## src/rtl/alu_pkg.sv

```systemverilog
// Shared opcode constants and helpers for the RV32I integer ALU.
// Opcode encoding is {funct3, funct7[5]}.
package alu_pkg;

  localparam logic [3:0] ALU_ADD  = 4'b0000;
  localparam logic [3:0] ALU_SUB  = 4'b0001;
  localparam logic [3:0] ALU_XOR  = 4'b1000;
  localparam logic [3:0] ALU_OR   = 4'b1100;
  localparam logic [3:0] ALU_AND  = 4'b1110;
  localparam logic [3:0] ALU_SLL  = 4'b0010;
  localparam logic [3:0] ALU_SRL  = 4'b1010;
  localparam logic [3:0] ALU_SRA  = 4'b1011;
  localparam logic [3:0] ALU_SLT  = 4'b0100;
  localparam logic [3:0] ALU_SLTU = 4'b0110;

  // Compares reuse the adder in subtract mode.
  function automatic logic needs_sub(
    input logic [3:0] sel
  );
    return (sel == ALU_SUB) ||
           (sel == ALU_SLT) ||
           (sel == ALU_SLTU);
  endfunction

  function automatic logic [31:0] bit_rev(
    input logic [31:0] v
  );
    logic [31:0] r;
    for (int i = 0; i < 32; i++) begin
      r[i] = v[31-i];
    end
    return r;
  endfunction

endpackage

```

## src/rtl/alu_shifter.sv

```systemverilog
// Single barrel shifter for SLL, SRL and SRA.
// Left shifts reuse the right-shift stages via bit reversal.
module alu_shifter
  import alu_pkg::*;
(
  input  logic [31:0] data,
  input  logic [4:0]  amount,
  input  logic        left,
  input  logic        arith,
  output logic [31:0] result
);

  logic        fill;
  logic [31:0] s0;
  logic [31:0] s1;
  logic [31:0] s2;
  logic [31:0] s3;
  logic [31:0] s4;
  logic [31:0] s5;

  // Log-depth right shifter; sign fill only for SRA.
  always_comb begin
    fill = arith & ~left & data[31];
    s0 = left ? bit_rev(data) : data;
    s1 = amount[0] ?
      {{1{fill}}, s0[31:1]} : s0;
    s2 = amount[1] ?
      {{2{fill}}, s1[31:2]} : s1;
    s3 = amount[2] ?
      {{4{fill}}, s2[31:4]} : s2;
    s4 = amount[3] ?
      {{8{fill}}, s3[31:8]} : s3;
    s5 = amount[4] ?
      {{16{fill}}, s4[31:16]} : s4;
    result = left ? bit_rev(s5) : s5;
  end

endmodule

```

## src/rtl/alu.sv

```systemverilog
// RV32I integer ALU: add/sub, logic, shifts, compares, zero flag.
// Define ALU_OUT_REG_EN for a registered (1-cycle) output.
module alu
  import alu_pkg::*;
(
  input  logic        clk,
  input  logic        rst,
  input  logic [31:0] in_data1,
  input  logic [31:0] in_data2,
  input  logic [3:0]  in_select,
  output logic [31:0] out_data,
  output logic        out_zero
);

  logic        sub_mode;
  logic [31:0] b_op;
  logic [32:0] sum;
  logic        lt_s;
  logic        lt_u;
  logic        sh_left;
  logic        sh_arith;
  logic [31:0] sh_res;
  logic [31:0] res;
  logic        res_zero;

  // One adder: B inverted plus carry-in for SUB and compares.
  always_comb begin
    sub_mode = needs_sub(in_select);
    b_op = sub_mode ? ~in_data2 : in_data2;
    sum = {1'b0, in_data1} +
          {1'b0, b_op} +
          {32'b0, sub_mode};
  end

  // Compares from the subtract: no carry out means A < B.
  always_comb begin
    lt_u = ~sum[32];
    lt_s = (in_data1[31] ^ in_data2[31]) ?
      in_data1[31] : sum[31];
  end

  // Shifter control from the opcode.
  always_comb begin
    sh_left  = (in_select == ALU_SLL);
    sh_arith = (in_select == ALU_SRA);
  end

  alu_shifter u_shifter (
    .data   (in_data1),
    .amount (in_data2[4:0]),
    .left   (sh_left),
    .arith  (sh_arith),
    .result (sh_res)
  );

  // Result select; unused opcodes give zero.
  always_comb begin
    res = 32'h0;
    unique case (in_select)
      ALU_ADD,
      ALU_SUB:  res = sum[31:0];
      ALU_XOR:  res = in_data1 ^ in_data2;
      ALU_OR:   res = in_data1 | in_data2;
      ALU_AND:  res = in_data1 & in_data2;
      ALU_SLL,
      ALU_SRL,
      ALU_SRA:  res = sh_res;
      ALU_SLT:  res = {31'b0, lt_s};
      ALU_SLTU: res = {31'b0, lt_u};
      default:  res = 32'h0;
    endcase
    res_zero = (res == 32'h0);
  end

`ifdef ALU_OUT_REG_EN
  // Output register; reset wins over capture.
  always_ff @(posedge clk) begin
    if (rst) begin
      out_data <= 32'h0;
      out_zero <= 1'b1;
    end else begin
      out_data <= res;
      out_zero <= res_zero;
    end
  end
`else
  logic unused_clk_rst;
  assign unused_clk_rst = clk ^ rst;
  assign out_data = res;
  assign out_zero = res_zero;
`endif

endmodule

```

## config.mk

```make
export PLATFORM = ihp-sg13g2
export DESIGN_NAME = alu
export DESIGN_NICKNAME = d
export VERILOG_FILES = /design/src/rtl/alu_pkg.sv /design/src/rtl/alu_shifter.sv /design/src/rtl/alu.sv
export SDC_FILE = /design/constraint.sdc
export NUM_CORES = 1
export LEC_CHECK = 0
export ABC_AREA = 1
export BUFFER_PORTS_ARGS = -buffer_cell sg13g2_buf_2
export CORE_UTILIZATION = 45
export DETAILED_ROUTE_END_ITERATION = 8
export PLACE_DENSITY = 0.71
export SLEW_MARGIN = 20
export SYNTH_ARGS = -nofsm -noshare
export SYNTH_HDL_FRONTEND = slang
export SYNTH_HIERARCHICAL = 1
export SYNTH_SLANG_ARGS = --single-unit
```

## constraint.sdc

```tcl
create_clock -name vclk -period 3.4
set_clock_uncertainty 0.05 [all_clocks]
set_input_delay 0.34 -clock vclk [all_inputs]
set_output_delay 0.34 -clock vclk [all_outputs]
set_load 0.03 [all_outputs]
```

Yosys cells after proc, flatten, opt, wreduce, memory -nomap -nowiden
Index checks and enable logic that the tools add are counted.
{"block": "word_totals", "reg_bits": 0, "inputBits": 70, "output_inout_bits": 33, "elab_cells": 36}
{"block": "classes", "n_addsub": 2, "n_eq_ne": 9, "muxes": 10, "n_bitwise": 9, "n_reduce_logical": 6}
{"op": "$mux 32", "count": 8}
{"op": "$pmux 32 s7", "count": 1}
{"op": "$add 32x32->33", "count": 1}
{"op": "$add 33x1->33", "count": 1}
{"op": "$and 32x32->32", "count": 1}
{"op": "$logic_not 32->1", "count": 1}
{"op": "$not 32->32", "count": 1}
{"op": "$or 32x32->32", "count": 1}
{"op": "$xor 32x32->32", "count": 1}
{"op": "$eq 4x4->1 const B", "count": 5}
{"op": "$eq 4x3->1 const B", "count": 2}
{"op": "$eq 4x1->1 const B", "count": 1}
{"op": "$eq 4x2->1 const B", "count": 1}
{"op": "$logic_not 4->1", "count": 1}
{"op": "$reduce_or 3->1", "count": 1}
{"op": "$and 1x1->1", "count": 2}
{"op": "$logic_or 1x1->1", "count": 2}
{"op": "$not 1->1", "count": 2}
{"op": "$reduce_or 2->1", "count": 1}
{"op": "$mux 1", "count": 1}
{"op": "$xor 1x1->1", "count": 1}

Longest topological paths before layout
Gate-level depths: netlist of the first run.
{"block": "depth", "depth_word": 12, "depth_mapped": 41}

Hierarchy
Netlist of the first run, hierarchy kept.
{"mod": "alu", "instances": 1, "cells_each": 692, "area_per_inst_um2": 5875.9}
{"mod": "alu_shifter", "instances": 1, "cells_each": 560, "area_per_inst_um2": 5388.8}

Least setup slack after synthesis of the first run
No wires, ideal clock.
{"block": "synth_timing", "path_type": "input-to-output", "startpoint": "in in_select[2]", "endpoint": "out out_zero", "arrival_time_ns": 3.049, "path_slack_ns": -0.039, "stages": 36, "path_cell_list": "nor2_2 -> nand3_1 -> nand2_2 -> buf_8 -> xnor2_1 -> inv_2 -> nand2_2 -> nor2b_2 -> nand3_1 -> nand2_2 -> nand3_1 -> nand2_2 -> nand3_1 -> nand2_2 -> nand3_1 -> nand2_2 -> nand3_1 -> nand2_2 -> nand3_1 -> nand2_2 -> nand3_1 -> nand2_2 -> nand2_2 -> nand2_2 -> nand2_2 -> nand2_2 -> nand2_2 -> nand2_2 -> nand2_1 -> nand3_1 -> nand3_1 -> nor2b_2 -> nand3_1 -> nor2_2 -> nand2_2 -> nor2_2"}
{"block": "synth_between", "elab_chain_len": 12, "word_cells_on_any_way": 31, "cone_classes": "2 x add/sub; 9 x eq/ne; 10 x mux; 4 x bitwise; 6 x reduce/logical"}
{"item": "start, declared", "line_no": "alu.sv:10", "source": "input logic [3:0] in_select,"}
{"item": "branches (longest 10 deep; another with $add 32x32->33)"}
{"item": "$pmux 32 s7 *", "line_no": "alu.sv:59", "source": "unique case (in_select)"}
{"item": "via out_data[24]", "line_no": "alu.sv:11", "source": "output logic [31:0] out_data,"}
{"item": "$logic_not 32->1 *", "line_no": "alu.sv:72", "source": "res_zero = (res == 32'h0);"}
{"item": "end, declared", "line_no": "alu.sv:12", "source": "output logic out_zero"}
Mark *: on every way through the listed nets, which the timed path passes.

Final worst setup path of the first run
{"block": "layout_timing", "startpoint": "in in_select[1]", "endpoint": "out out_zero"}
{"block": "layout_between", "elab_chain_len": 12, "word_cells_on_any_way": 31, "cone_classes": "2 x add/sub; 9 x eq/ne; 10 x mux; 4 x bitwise; 6 x reduce/logical"}
{"item": "branches (longest 10 deep; another with $add 32x32->33)"}
{"item": "$pmux 32 s7 *", "line_no": "alu.sv:59"}
{"item": "$logic_not 32->1 *", "line_no": "alu.sv:72"}
Every way passes the cells marked *.

==> results of run 1 <==
[per-stage QoR]
stage          util [%]  instances  TNS, ns  setup WS [ns]  hold WS, ns
2_1_floorplan         -       1252  -0.0386        -0.0386        0.796
3_3_place_gp       60.5       1747    -2.02         -0.578         1.00
3_5_place_dp       60.6       1749    -3.16         -0.676         1.01
4_1_cts            64.3       1847    -2.61         -0.479         1.01
5_1_grt            65.0       1847    -8.45         -0.996         1.05
6_report           65.0       1847    -4.05         -0.706         1.02
[path summary, 6_finish.rpt]
kind	endpoint	slack, ns	depth (start not counted)
worst max-delay path	out_zero	-0.71	37
worst min-delay path	out_data[19]	1.02	5
[cells by family (layout without fill, tap and decap cells)]
| family | count (synthesis) | in the layout | synth area share, % |
|---|---|---|---|
| simple gates | 873 | 873 | 67.4 |
| buf+inv | 220 | 815 | 16.3 |
| compound gates | 120 | 120 | 11.2 |
| xor+xnor | 39 | 39 | 5.03 |
[layout make-up]
class / instances / share of cell area [%]
timing repair buffer: 661 / 34.5
multi-input combinational: 1032 / 60.0
inverter: 154 / 5.47
[cell usage in the layout (no fill, tap or decap), drive strengths merged, types with 11 or more instances in the layout]
| cell | instances |
|---|---|
| a22oi | 24 |
| a221oi | 24 |
| xnor2 | 29 |
| nand3 | 325 |
| o21ai | 39 |
| nand2 | 404 |
| nand2b | 11 |
| nor2b | 23 |
| inv | 154 |
| a21oi | 32 |
| nor2 | 80 |
| buf | 661 |
[routing by layer]
metal / part of all wire (%) / vias up
Metal1: - / 5301
Metal2: 48 / 4767
Metal3: 39 / 752
Metal4: 12 / 4
Metal5: 0.010 / -
[power by group through the flow]
stage	combinational [mW]	sequential, mW	clock, mW
floorplan	0.528	0	0
global placement	0.842	0	0
detailed placement	0.866	0	0
CTS	0.934	0	0
global route	1.08	0	0
[repair_timing]
item,in CTS,in global routing
resized for setup,34,39
pin swaps,10,24
hold endpoints to repair,0,0
setup buffers,98,15
setup endpoints to repair,12,20
==> flow_metrics.env, run 1 <==
export IMPL_violations="setup timing"
export IMPL_maxCapViolations=0
export IMPL_crit_type="input port to output port"
export IMPL_hp_start="in_data2[19]"
export IMPL_die_x_um=193
export IMPL_wl_metal2_um=18700
export IMPL_setup_viol=13
export IMPL_syn_avg_cell_area_um2=9.00
export IMPL_wl_per_cell_um=20.9
export IMPL_rsz0062_at_grt="true"
export IMPL_grt_pass1_wl_um=60400
export IMPL_slew_viol_final=0
export IMPL_p_sw_uw=566
export IMPL_die_h_um=193
export IMPL_fin_ws_ns=-0.706
export IMPL_gp_congestion=0.575
export IMPL_p_leak_nw=622
export IMPL_multi_input_area_um2=9550
export IMPL_cellPowerDensity_nw_per_um2=62.2
export IMPL_min_path_type="input port to output port"
export IMPL_drive_gt1_share_pct=18.0
export IMPL_metal4WireLength_um=4760
export IMPL_synth_common_cells="nand3_1 (325), nand2_1 (277), inv_1 (148), nand2_2 (127), nor2_1 (75)"
export IMPL_yosys_warnings=2
export IMPL_cp_startpoint="in_select[1]"
export IMPL_max_slew_margin_pct=88.2
export IMPL_syn_cell_area_um2=11300
export IMPL_die_area_um2=37300
export IMPL_regArea_um2=0
export IMPL_yosysTopAreaCell="nand3_1"
export IMPL_critical_path_slowest_cell="nand3_1"
export IMPL_power_uw=991
export IMPL_initial_core_util_pct=46.0
export IMPL_drt_iter0_markers=1067
export IMPL_vdd_ir_drop_worst_v=0.00179
export IMPL_synth_top_area_share_pct=26.2
export IMPL_drc=0
export IMPL_busiest_layer="Metal2"
export IMPL_cp_required_ns=3.01
export IMPL_ys_seq_area_share_pct=0
export IMPL_cp_max_fo=3
export IMPL_hpwlAfterDp_um=31900
export IMPL_seq_cells=0
export IMPL_portBuffers=101
export IMPL_p_comb_share_pct=100.0
export IMPL_hold_viol=0
export IMPL_synth_most_common_cell="nand3_1"
export IMPL_min_period_ns=4.11
export IMPL_timing_fmax_mhz=244
export IMPL_power_leader="combinational cells"
export IMPL_grt_pass1_vias=9711
export IMPL_final_area_um2=15900
export IMPL_use_metal4_pct=1.47
export IMPL_diodes=0
export IMPL_ctsHoldBuffers=0
export IMPL_p_int_uw=424
export IMPL_synth_cell_types=32
export IMPL_n_tap_cell=0
export IMPL_antenna_found_initial=0
export IMPL_p_comb_uw=990
export IMPL_row_count=41
export IMPL_nNetsFinal=1919
export IMPL_max_stage_delay_ns=0.15
export IMPL_grt_max_degree=9
export IMPL_wl_metal3_um=15100
export IMPL_tightest_slew_ns=0.296
export IMPL_nClkBuffers=0
export IMPL_seqPwrFrac_pct=0
export IMPL_area_delta_synth_final_pct=41.3
export IMPL_vias=10824
export IMPL_grt_overflow=0
export IMPL_switching_share_pct=57.1
export IMPL_ys_top_cells_by_area="nand3_1 (26%), nand2_1 (18%), nand2_2 (12%)"
export IMPL_syn_inst=1252
export IMPL_syn_nets=1322
export IMPL_crit_family="simple AND/OR/NAND/NOR gates"
export IMPL_antenna_left=0
export IMPL_grtUsagemetal3_pct=18.5
export IMPL_place_area_um2=14800
export IMPL_critPathArrivalTime_ns=3.72
export IMPL_first_pass_iters=7
export IMPL_crit_path_frequent_cell="nand2_2"
export IMPL_critPathBufInv=5
export IMPL_boundaryPins=103
export IMPL_drv_fanout=0
export IMPL_fillers=1443
export IMPL_endpoint_kind="output port"
export IMPL_use_metal2_pct=35.5
export IMPL_track_usage_pct=13.4
export IMPL_seq_power_uw=0
export IMPL_fin_crit_sh_pct=121
export IMPL_via_per_inst=5.86
export IMPL_start_kind="input port"
export IMPL_routed_wl_um=38500
export IMPL_coreArea_um2=24500
export IMPL_outcome="finished, violations left"
(Power assumes the default switching activity.)
==> inputs of run 2 (changes only) <==
--- a/config.mk
+++ b/config.mk
@@ -10,6 +10,7 @@
 export CORE_UTILIZATION = 45
 export DETAILED_ROUTE_END_ITERATION = 8
 export PLACE_DENSITY = 0.71
+export SETUP_SLACK_MARGIN = 0.1
 export SLEW_MARGIN = 20
 export SYNTH_ARGS = -nofsm -noshare
 export SYNTH_HDL_FRONTEND = slang
==> constraint.sdc (replaced) <==
create_clock -name vclk -period 3.4
set_clock_uncertainty 0.05 [all_clocks]
set_input_delay 0.51 -clock vclk [all_inputs]
set_output_delay 0.51 -clock vclk [all_outputs]
set_load 0.03 [all_outputs]
==> flow_metrics.env, run 2 (same netlist as run 1, synthesis figures left out) <==
export IMPL_outcome="finished, violations left"
export IMPL_violations="setup timing"
export IMPL_crit_path_frequent_cell="nand2_2"
export IMPL_wl_per_cell_um=22.2
export IMPL_drt_iter0_markers=1261
export IMPL_grtUsagemetal3_pct=18.9
export IMPL_seqPwrFrac_pct=0
export IMPL_regArea_um2=0
export IMPL_seq_cells=0
export IMPL_start_kind="input port"
export IMPL_crit_type="input port to output port"
export IMPL_portBuffers=101
export IMPL_diodes=0
export IMPL_vdd_ir_drop_worst_v=0.00195
export IMPL_nClkBuffers=0
export IMPL_die_x_um=193
export IMPL_grt_max_degree=9
export IMPL_use_metal4_pct=3.23
export IMPL_use_metal2_pct=38.4
export IMPL_grt_pass1_vias=10307
export IMPL_track_usage_pct=14.5
export IMPL_p_sw_uw=632
export IMPL_mostFrequentLayoutCell="buf_1"
export IMPL_gp_congestion=0.582
export IMPL_power_leader="combinational cells"
export IMPL_area_delta_synth_final_pct=51.5
export IMPL_grt_overflow=0
export IMPL_nNetsFinal=2018
export IMPL_coreArea_um2=24500
export IMPL_fin_crit_sh_pct=130
export IMPL_boundaryPins=103
export IMPL_final_area_um2=17100
export IMPL_p_leak_nw=576
export IMPL_antenna_found_initial=0
export IMPL_dp_cells=1778
export IMPL_vias=11722
export IMPL_critPathArrivalTime_ns=3.86
export IMPL_hpwlAfterDp_um=32900
export IMPL_cellPowerDensity_nw_per_um2=67.2
export IMPL_drive_gt1_share_pct=19.7
export IMPL_fin_util_pct=69.7
export IMPL_via_per_inst=6.02
export IMPL_p_int_uw=513
export IMPL_setup_tns_ns=-12.58
export IMPL_p_comb_mw=1.15
export IMPL_switching_share_pct=55.2
export IMPL_cp_max_fo=5
export IMPL_fillers=1368
export IMPL_die_h_um=193
export IMPL_antenna_left=0
export IMPL_p_comb_share_pct=100.0
export IMPL_multi_input_area_um2=9630
export IMPL_maxCapViolations=0
export IMPL_cp_required_ns=2.84
export IMPL_critical_path_slowest_cell="nand3_1"
export IMPL_place_area_um2=15100
export IMPL_endpoint_kind="output port"
export IMPL_dp_slack_ns=-0.906
export IMPL_min_path_type="input port to output port"
export IMPL_grt_pass1_wl_um=65000
export IMPL_timing_fmax_mhz=226
export IMPL_seq_power_uw=0
export IMPL_initial_core_util_pct=46.0
export IMPL_setup_viol=26
export IMPL_drv_fanout=0
export IMPL_busiest_layer="Metal2"
export IMPL_min_period_ns=4.42
export IMPL_slew_viol_final=0
export IMPL_layout_common_cells="buf_1 (576), nand3_1 (325), nand2_1 (259), nand2_2 (145), inv_1 (140)"
export IMPL_max_stage_delay_ns=0.16
export IMPL_first_pass_iters=5
export IMPL_die_area_um2=37300
export IMPL_final_cells=1946
export IMPL_row_count=41
export IMPL_fin_ws_ns=-1.02
export IMPL_drc=0
export IMPL_max_slew_margin_pct=82.8
export IMPL_crit_family="simple AND/OR/NAND/NOR gates"
export IMPL_critPathBufInv=5
export IMPL_rsz0062_at_grt="true"
export IMPL_hold_viol=0
export IMPL_n_tap_cell=0
export IMPL_routed_wl_um=43300
export IMPL_tightest_slew_ns=0.430
-- run 2: final cells by class --
type                       count  share of cell area, %
timing repair buffer         760                   38.4
multi-input combinational   1032                   56.4
inverter                     154                   5.17
-- run 2: power by group through the flow --
| stage | clock (mW) | combinational, mW | sequential (mW) |
|---|---|---|---|
| CTS | 0 | 1.02 | 0 |
| global placement | 0 | 0.854 | 0 |
| detailed placement | 0 | 0.884 | 0 |
| global route | 0 | 1.24 | 0 |
| floorplan | 0 | 0.531 | 0 |
-- run 2: repair_timing --
item | 4_1_cts | 5_1_grt
resized for setup | 66 | 74
hold buffers | 0 | 0
pin swaps | 18 | 20
endpoints found under the setup margin | 19 | 28
endpoints found under the hold margin | 0 | 0
setup buffers | 138 | 30
-- run 2: through the flow --
stage               total power, mW  hold WS [ns]
floorplan                     0.531          1.14
global placement              0.854          1.35
detailed placement            0.884          1.35
CTS                            1.02          1.35
global route                   1.24          1.40
finish                         1.15          1.37
-- run 2: worst paths after layout --
check	startpoint	depth (start not counted)	end	slack (ns)
worst min-delay path	in_data2[30]	5	out_data[30]	1.37
worst max-delay path	in_select[3]	42	out_zero	-1.02
-- run 2: metal layers --
layer | part of all wire [%] | wire (um) | up-vias
Metal2 | 45 | 19500 | 5037
Metal1 | - | - | 5518
Metal3 | 36 | 15800 | 1155
Metal5 | 0.28 | 122 | -
Metal4 | 18 | 7820 | 12
